`config.mk`:
```
export PLATFORM = ihp-sg13g2
export DESIGN_NAME = uniform_pair_source
export DESIGN_NICKNAME = d
export VERILOG_FILES = /design/src/rtl/gauss_pkg.sv /design/src/rtl/taus88_core.sv /design/src/rtl/uniform_pair_source.sv
export SDC_FILE = /design/constraint.sdc
export NUM_CORES = 1
export LEC_CHECK = 0
export BUFFER_PORTS_ARGS = -buffer_cell sg13g2_buf_4
export CAP_MARGIN = 30
export CORE_MARGIN = 22
export CORE_UTILIZATION = 29
export DETAILED_ROUTE_END_ITERATION = 7
export PLACE_DENSITY = 0.44
export RECOVER_POWER = 25
export SYNTH_ARGS = -nofsm -noshare
export SYNTH_HDL_FRONTEND = slang
export SYNTH_SLANG_ARGS = --single-unit
```
`constraint.sdc`:
```
create_clock -name clk -period 6 [get_ports clk]
set_input_delay 1.2 -clock clk [delete_from_list [all_inputs] [get_ports clk]]
set_output_delay 1.2 -clock clk [all_outputs]
set_load 0.05 [all_outputs]
```
`src/rtl/gauss_pkg.sv`:
```
// Shared definitions for the Gaussian sampler's uniform source:
// taus88 constants, state/step types, the step/seed functions and FSM states.
package gauss_pkg;

    // Seed-scrambling constants, one per Tausworthe component
    localparam logic [31:0] TAUS_C1 = 32'h1F123BB5;
    localparam logic [31:0] TAUS_C2 = 32'h159A55E5;
    localparam logic [31:0] TAUS_C3 = 32'h075BCD15;

    // taus88 needs s1>1, s2>7, s3>15; forcing one bit on guarantees it
    localparam logic [31:0] TAUS_MIN1 = 32'h0000_0002;
    localparam logic [31:0] TAUS_MIN2 = 32'h0000_0008;
    localparam logic [31:0] TAUS_MIN3 = 32'h0000_0010;

    typedef struct packed {
        logic [31:0] s1;
        logic [31:0] s2;
        logic [31:0] s3;
    } taus_state_t;

    typedef struct packed {
        taus_state_t state;
        logic [31:0] draw;
    } taus_step_t;

    // Enumerators carry a prefix so they never collide with the WARMUP parameter
    typedef enum logic [1:0] {
        ST_IDLE   = 2'd0,
        ST_WARMUP = 2'd1,
        ST_RUN    = 2'd2
    } fsm_e;

    // Expand a 32-bit seed into the three component states
    function automatic taus_state_t taus_seed(input logic [31:0] sd);
        taus_state_t s;
        s.s1 = (sd ^ TAUS_C1) | TAUS_MIN1;
        s.s2 = ({sd[15:0], sd[31:16]} ^ TAUS_C2) | TAUS_MIN2;
        s.s3 = (~sd ^ TAUS_C3) | TAUS_MIN3;
        return s;
    endfunction

    // One taus88 step: next component states and the combined 32-bit draw
    function automatic taus_step_t taus_step(input taus_state_t s);
        taus_step_t r;
        r.state.s1 = ((s.s1 & ~32'h1) << 12) ^ (((s.s1 << 13) ^ s.s1) >> 19);
        r.state.s2 = ((s.s2 & ~32'h7) << 4)  ^ (((s.s2 << 2)  ^ s.s2) >> 25);
        r.state.s3 = ((s.s3 & ~32'hF) << 17) ^ (((s.s3 << 3)  ^ s.s3) >> 11);
        r.draw     = r.state.s1 ^ r.state.s2 ^ r.state.s3;
        return r;
    endfunction

endpackage

```
`src/rtl/taus88_core.sv`:
```
// taus88 URNG: holds the three component states, loads them from a seed,
// advances them on request. o_draw is the value the next step produces,
// so the consumer registers it on the same edge the state advances.
module taus88_core
    import gauss_pkg::*;
(
    input  logic        i_clk,
    input  logic        i_rst,        // asynchronous, active-high
    input  logic        i_seed_load,  // wins over i_step
    input  logic        i_step,
    input  logic [31:0] i_sd,
    output logic [31:0] o_draw
);

    taus_state_t r_state;
    taus_step_t  w_next;

    // Next state and draw from the current state
    always_comb begin
        w_next = taus_step(r_state);
    end

    assign o_draw = w_next.draw;

    // Component state registers: seed load has priority over stepping
    always_ff @(posedge i_clk or posedge i_rst) begin
        if (i_rst) begin
            r_state <= '0;
        end else if (i_seed_load) begin
            r_state <= taus_seed(i_sd);
        end else if (i_step) begin
            r_state <= w_next.state;
        end
    end

endmodule

```
`src/rtl/uniform_pair_source.sv`:
```
// Uniform (u1,u2) pair source for the Box-Muller core. Pairs consecutive
// taus88 draws (even -> u1, odd -> u2), buffers them in a small FIFO and
// offers the head on a valid/ready port.
// Handshake: a pair transfers on every rising edge where u_valid_o and
// u_ready_i are both 1; u_valid_o depends only on registered state and never
// on u_ready_i. A seed load on the same edge flushes the buffer instead.
// Note: rstn is an active-high asynchronous reset despite its name.
module uniform_pair_source
    import gauss_pkg::*;
#(
    parameter int OUT_W      = 32,  // 1..32
    parameter int WARMUP     = 16,  // 0..255
    parameter int FIFO_DEPTH = 2    // 2..8
) (
    input  logic             clk,
    input  logic             rstn,
    input  logic [31:0]      sd_i,
    input  logic             seed_load_i,
    input  logic             en_i,
    output logic             u_valid_o,
    input  logic             u_ready_i,
    output logic [OUT_W-1:0] u1_o,
    output logic [OUT_W-1:0] u2_o,
    output logic             busy_o,
    output fsm_e             dbg_state_o
);

    localparam int PTR_W = $clog2(FIFO_DEPTH);
    localparam int CNT_W = $clog2(FIFO_DEPTH + 1);
    localparam logic [PTR_W-1:0] PTR_LAST  = PTR_W'(FIFO_DEPTH - 1);
    localparam logic [CNT_W-1:0] DEPTH_C   = CNT_W'(FIFO_DEPTH);
    localparam logic [7:0]       WARM_LAST = 8'((WARMUP > 0) ? (WARMUP - 1) : 0);

    fsm_e             r_state;
    logic [7:0]       r_warm_cnt;
    logic             r_half;
    logic [OUT_W-1:0] r_u1_hold;
    logic [2*OUT_W-1:0] r_mem [FIFO_DEPTH];
    logic [PTR_W-1:0] r_rd_ptr;
    logic [PTR_W-1:0] r_wr_ptr;
    logic [CNT_W-1:0] r_count;

    logic             w_step;
    logic             w_valid;
    logic             w_pop;
    logic             w_pop_eff;
    logic             w_run_step;
    logic             w_push;
    logic [31:0]      w_draw;
    logic [OUT_W-1:0] w_trunc;
    logic [OUT_W-1:0] w_u1;

    taus88_core u_core (
        .i_clk       (clk),
        .i_rst       (rstn),
        .i_seed_load (seed_load_i),
        .i_step      (w_step),
        .i_sd        (sd_i),
        .o_draw      (w_draw)
    );

    assign w_valid    = (r_count != '0);
    assign w_pop      = w_valid & u_ready_i;
    assign w_pop_eff  = w_pop & ~seed_load_i;
    assign w_run_step = (r_state == ST_RUN) & w_step & ~seed_load_i;
    assign w_push     = w_run_step & r_half;

    // u1 feeds ln(), so an all-zero truncation is bumped to one LSB
    assign w_trunc = w_draw[31 -: OUT_W];
    assign w_u1    = (w_trunc == '0) ? OUT_W'(1) : w_trunc;

    // Step request: always during warm-up; in RUN only when a pair slot is or becomes free
    always_comb begin
        w_step = 1'b0;
        case (r_state)
            ST_WARMUP: w_step = 1'b1;
            ST_RUN:    w_step = en_i & ((r_count < DEPTH_C) | w_pop);
            default:   w_step = 1'b0;
        endcase
    end

    // Control FSM: seed load restarts warm-up from any state
    always_ff @(posedge clk or posedge rstn) begin
        if (rstn) begin
            r_state    <= ST_IDLE;
            r_warm_cnt <= '0;
        end else if (seed_load_i) begin
            r_warm_cnt <= '0;
            r_state    <= (WARMUP == 0) ? ST_RUN : ST_WARMUP;
        end else begin
            case (r_state)
                ST_WARMUP: begin
                    r_warm_cnt <= r_warm_cnt + 8'd1;
                    if (r_warm_cnt == WARM_LAST) begin
                        r_state <= ST_RUN;
                    end
                end
                default: ;
            endcase
        end
    end

    // Pairing: even draw parks in the u1 holding register, odd draw completes the pair
    always_ff @(posedge clk or posedge rstn) begin
        if (rstn) begin
            r_half    <= 1'b0;
            r_u1_hold <= '0;
        end else if (seed_load_i) begin
            r_half <= 1'b0;
        end else if (w_run_step) begin
            if (!r_half) begin
                r_u1_hold <= w_u1;
            end
            r_half <= ~r_half;
        end
    end

    // Pair FIFO: circular buffer with occupancy count; push and pop may coincide when full
    always_ff @(posedge clk or posedge rstn) begin
        if (rstn) begin
            for (int i = 0; i < FIFO_DEPTH; i++) begin
                r_mem[i] <= '0;
            end
            r_rd_ptr <= '0;
            r_wr_ptr <= '0;
            r_count  <= '0;
        end else if (seed_load_i) begin
            r_rd_ptr <= '0;
            r_wr_ptr <= '0;
            r_count  <= '0;
        end else begin
            if (w_push) begin
                r_mem[r_wr_ptr] <= {r_u1_hold, w_trunc};
                r_wr_ptr        <= (r_wr_ptr == PTR_LAST) ? '0 : r_wr_ptr + PTR_W'(1);
            end
            if (w_pop_eff) begin
                r_rd_ptr <= (r_rd_ptr == PTR_LAST) ? '0 : r_rd_ptr + PTR_W'(1);
            end
            case ({w_push, w_pop_eff})
                2'b10:   r_count <= r_count + CNT_W'(1);
                2'b01:   r_count <= r_count - CNT_W'(1);
                default: r_count <= r_count;
            endcase
        end
    end

    assign u_valid_o        = w_valid;
    assign {u1_o, u2_o}     = r_mem[r_rd_ptr];
    assign busy_o           = (r_state == ST_WARMUP);
    assign dbg_state_o      = r_state;

endmodule

```
==> results_dict.tcl, run 1 <==
set metrics [dict create \
    grt_pass1_vias 9465 \
    reg2reg_to "r_mem[120]" \
    synth_flop_cell "dfrbpq_1" \
    worst_hold_path_type "flop to flop" \
    rsz0062_at_grt "no" \
    synth_cells 1127 \
    finalNetCount 1373 \
    max_clock_freq_ghz 0.312 \
    setup_tns_ns 0 \
    max_slew.worst_pin.slew_ns 0.811 \
    firstDrtPassIters 4 \
    cp_max_fo 8 \
    setup_ws_ns 2.80 \
    synth_nets 1164 \
    wire_per_inst_um 37.4 \
    holdPathStages 2 \
    rows 73 \
    grt_usage_pct 6.36 \
    timing.rr.start "dbg_state_o[0]" \
    final_area_um2 26500 \
    status "complete, no violations" \
    rrSetupSlack_ns 3.67 \
    wl_metal2_um 25300 \
    ctsHoldBuffers 0 \
    dpl_worst_slack_ns 2.67 \
    core-area_um2 77100 \
    endpoint_kind "flop" \
    finalHoldViolations 0 \
    cts.path.max_buffers 3 \
    cts_tree "built" \
    clock-sinks 263 \
    port_buffers 104 \
    postCtsResizedCells 0 \
    taps 0 \
    start_kind "input pin" \
    relSlewSlack_pct 67.6 \
    grt_pass1_wl_um 74000 \
    grt_max_degree 9 \
    fin_crit_ns 3.20 \
    cts_setup_buffers 0 \
    dp_hpwl_um 40000 \
    drv_cap 0 \
    gp_congestion 0.490 \
    dieArea_um2 105000 \
    insertedDiodeCount 0 \
    crit_type "input pin to flop" \
    ant_nets 0 \
    slew_violations 0 \
    yosys_register_bits 263 \
    cp_data_required_time_ns 6.15 \
    final_util_pct 34.3 \
    dr_total_vias 8574 \
    drt_wl_total_um 50200 \
    htree_levels 3 \
    synth_area_um2 22700 \
    register_area_um2 12900 \
    routed_via_density 6.39 \
    n_fill_cell 4909 \
    antenna_found_initial 0 \
    cts_buffers 42 \
    crit_arrival_ns 3.35 \
    finClkSkew_ns 0.00885 \
    setup_viol 0 \
    clk_latency_ns 0.27 \
    multi_input_area_um2 8830 \
    placed_cell_area_um2 24300 \
    peakVddDrop_mv 8.97 \
    rr_worst_depth 7 \
    ys_types 30 \
    io_pins 105 \
    p_per_area_nw_per_um2 177 \
    start_util_pct 29.4 \
    place_inst 1292 \
    synth_warnings 1 \
    fin_cells 1342 \
    ys_seq_area_share_pct 56.9 \
    remaining_drc_errors 0 \
    holdPathEnd "r_mem[6]" \
    die_w_um 324 \
    avgSynthCellArea_um2 20.1 \
    p_leak_nw 3330 \
    hp-start "r_mem[6]" \
    drive_gt1_share_pct 10.9 \
    cts-root-buf "buf_16" \
    drv_fanout 0 \
    dieHeight_um 324 \
    wl_metal4_um 254 \
    drt_iter0_markers 285 \
    grt_overflow 0 \
    clk_pin_slew_ns 0.02 \
    period_share_pct 53.4 \
    area_delta_synth_final_pct 16.8 \
    route.metal3.wl_um 24600 \
]
[state kept, by name, summed over array words and instances (netlist names)]
name	cells
r_half	1
r_count	2
r_rd_ptr	1
u_core.r_state	88
dbg_state_o	2
r_u1_hold	32
r_wr_ptr	1
r_warm_cnt	8
r_mem	128
[cells by family (layout without fill, tap and decap cells)]
logic type	after synthesis	after routing	share of synthesized area, %
buf+inv	85	300	4.12
xor+xnor	117	117	7.49
simple gates	262	262	9.02
flops	263	263	56.9
compound gates	246	246	10.2
mux	154	154	12.3
[per-layer routing]
metal   track usage, %  share of wire (%)
Metal2            14.4                 50
Metal3            11.3                 49
Metal4               0               0.51
Metal5               0              0.038
[cell usage after synthesis, types with 3 or more instances]
cell type	n	area, um2
nor3_1	4	36.3
buf_1	39	283
nand3_1	4	36.3
and2_1	14	127
xor2_1	53	769
dfrbpq_1	263	12900
buf_4	6	87.1
nand2b_1	12	109
a21o_1	19	241
and4_1	3	43.5
xnor2_1	64	929
a21oi_1	60	544
inv_1	7	38.1
buf_8	8	189
nand4_1	4	43.5
mux2_1	154	2790
nor2_1	43	312
buf_2	22	200
nand2_1	167	1210
o21ai_1	166	1510
buf_16	3	136
[power breakdown]
part	switching [mW]	internal [mW]	total [mW]
Clock	0.566	1.19	1.76
Combinational	0.267	0.141	0.408
Sequential	0.0694	2.45	2.52
[worst max-delay path: stages]
cell           delay, ns
dlygate4sd2_1       0.17
nand3b_1            0.09
a21oi_1             0.25
nand2_1             0.16
nor3_1              0.65
buf_1               0.35
buf_1               0.27
mux2_1              0.21
[metrics by stage]
step / total power [mW] / hold WS (ns)
floorplan: 2.81 / 0.262
global placement: 2.97 / 0.272
detailed placement: 2.96 / 0.275
CTS: 4.72 / 0.283
global route: 4.83 / 0.293
finish: 4.69 / 0.279
[cell type report]
class | instances | share of cell area (%)
flip-flops and latches | 263 | 48.7
clock buffers | 49 | 8.40
clock inverters | 1 | 0.0206
multi-input cells | 779 | 33.4
inverters | 7 | 0.144
repair buffers | 243 | 9.38
[placed cells by master, fill, tap and decap left out, types with 8 or more instances in the layout]
| master | count |
|---|---|
| a21o_1 | 19 |
| a21oi_1 | 61 |
| and2_1 | 14 |
| buf_1 | 144 |
| buf_16 | 49 |
| buf_4 | 97 |
| dfrbpq_1 | 263 |
| inv_1 | 8 |
| mux2_1 | 154 |
| nand2_1 | 168 |
| nand2b_1 | 12 |
| nor2_1 | 43 |
| o21ai_1 | 166 |
| xnor2_1 | 64 |
| xor2_1 | 53 |
[worst max path at each step]
stage | startpoint | endpoint | slack, ns | depth (start not counted)
floorplan | rstn | dbg_state_o[0] | 0.15 | 1
global placement | en_i | r_mem[121] | 2.74 | 8
detailed placement | en_i | r_mem[122] | 2.67 | 8
CTS | r_rd_ptr | u2_o[0] | 2.66 | 6
global route | en_i | r_mem[122] | 2.56 | 8
finish | en_i | r_mem[120] | 2.80 | 8
No activity file was read; power rests on OpenSTA's default activity.
==> run 2: changes to the inputs <==
==> constraint.sdc (replaced) <==
create_clock -name clk -period 2.9 [get_ports clk]
set_input_delay 0.58 -clock clk [delete_from_list [all_inputs] [get_ports clk]]
set_output_delay 0.58 -clock clk [all_outputs]
set_load 0.05 [all_outputs]
==> run 2 against run 1 <==
Sequential power rose by 110%. Count of clock-buffer cells in the layout did not move. Core utilization is 0.16 points higher. Critical endpoint is now u2_o[28].
==> results_dict.tcl, run 2 (synthesis results as in run 1) <==
set metrics [dict create \
    status "complete, no violations" \
    largest_reg_flops 128 \
    clk_pin_slew_ns 0.02 \
    crit_arrival_ns 1.47 \
    crit_type "flop to output pin" \
    cts.path.max_buffers 3 \
    cp_data_required_time_ns 2.32 \
    holdWs_ns 0.281 \
    cts_tree "built" \
    clock-sinks 263 \
    grt_max_degree 9 \
    insertedDiodeCount 0 \
    die_w_um 324 \
    p_sw_mw 1.90 \
    routed_via_density 6.30 \
    grt_use_metal3_pct 11.3 \
    setup_ws_ns 0.854 \
    final_common_cell "dfrbpq_1" \
    route.metal3.wl_um 24800 \
    grt_overflow 0 \
    grt_pass1_wl_um 74100 \
    rsz0062_at_grt "no" \
    firstDrtPassIters 4 \
    relSlewSlack_pct 76.9 \
    grt_use_metal2_pct 14.4 \
    drv_cap 0 \
    p_per_area_nw_per_um2 366 \
    worst_hold_path_type "flop to flop" \
    grt_busiest_layer "Metal2" \
    finClkSkew_ns 0.00491 \
    drt_wl_total_um 50600 \
    dieArea_um2 105000 \
    grt_pass1_vias 9484 \
    gp_congestion 0.488 \
    comb_power_share_pct 8.9 \
    cts-root-buf "buf_16" \
    slew_violations 0 \
    final_cell_mix "263 x dfrbpq_1, 167 x nand2_1, 166 x o21ai_1" \
    cts_setup_buffers 0 \
    antenna_found_initial 0 \
    wl_metal2_um 25500 \
    cp_max_fo 8 \
    p_int_mw 7.83 \
    ant_nets 0 \
    period_share_pct 70.5 \
    setup_viol 0 \
    drv_fanout 0 \
    max_clock_freq_ghz 0.489 \
    fin_crit_ns 2.05 \
    port_buffers 104 \
    clockPowerShare_pct 37.4 \
    finalHoldViolations 0 \
    endpoint_kind "output pin" \
    p_seq_share_pct 53.7 \
    dr_total_vias 8512 \
    area_delta_synth_final_pct 17.3 \
    start_kind "flop" \
    dp_hpwl_um 40300 \
    swShare_pct 19.5 \
    ctsHoldBuffers 0 \
    remaining_drc_errors 0 \
    dpl_worst_slack_ns 0.645 \
    p_leak_nw 3330 \
    regMostFlops "r_mem" \
    start_util_pct 29.4 \
    drt_iter0_markers 251 \
    peakVddDrop_mv 7.98 \
    max_slew.worst_pin.slew_ns 0.579 \
    n_fill_cell 4873 \
    drive_gt1_share_pct 11.8 \
    clk_latency_ns 0.27 \
    grt_util_metal4_pct 0 \
    total_power_mw 9.73 \
    wire_per_inst_um 37.5 \
    finalNetCount 1382 \
    dieHeight_um 324 \
    postCtsResizedCells 0 \
    final_util_pct 34.5 \
    htree_levels 3 \
    taps 0 \
    top_regs "r_mem x128, u_core.r_state x88, r_u1_hold x32" \
    wl_metal4_um 286 \
    cts_buffers 42 \
    grt_usage_pct 6.36 \
    core-area_um2 77100 \
    rows 73 \
    io_pins 105 \
    setup_tns_ns 0 \
]
run 2: power groups by stage:
| stage | combinational, mW | sequential (mW) | clock (mW) |
|---|---|---|---|
| 3_3_place_gp | 0.897 | 5.26 | 0 |
| 5_1_grt | 0.977 | 5.24 | 3.82 |
| 2_1_floorplan | 0.554 | 5.20 | 0 |
| 6_report | 0.870 | 5.22 | 3.64 |
| 3_5_place_dp | 0.899 | 5.26 | 0 |
| 4_1_cts | 0.901 | 5.22 | 3.68 |
run 2: final timing paths:
check	end	slack (ns)	depth (start not counted)	startpoint
worst max-delay path	u2_o[28]	0.85	4	r_rd_ptr
worst min-delay path	r_mem[12]	0.28	2	r_mem[12]
worst max register to register	r_mem[62]	1.07	7	dbg_state_o[0]
worst min register to register	r_mem[12]	0.28	2	r_mem[12]
max in group asynchronous	u_core.r_state[18]	0.99	6	rstn
min in group asynchronous	r_mem[88]	0.86	2	rstn
run 2: final cells by class:
type	count	area [um2]	area share, %
inverters	7	38.1	0.143
clock inverters	1	5.44	0.0205
clock buffers	49	2220	8.36
repair buffers	252	2600	9.78
multi-input cells	779	8840	33.2
flip-flops and latches	263	12900	48.5
run 2: metal layers:
metal | vias up | share of wire (%)
Metal3 | 45 | 49
Metal1 | 4491 | -
Metal5 | - | 0.0079
Metal2 | 3974 | 50
Metal4 | 2 | 0.57
run 2: worst max-delay path: stages, from the launching register on:
cell and delay (ns):
dfrbpq_1 0.30, buf_1 0.25, buf_1 0.28, mux2_1 0.24, buf_4 0.12
run 2: through the flow:
step                area [um2]  cells
finish                   26600   1351
global route             26600   1351
CTS                      26600   1351
detailed placement       24400   1301
global placement         24400   1301
floorplan                22700   1127
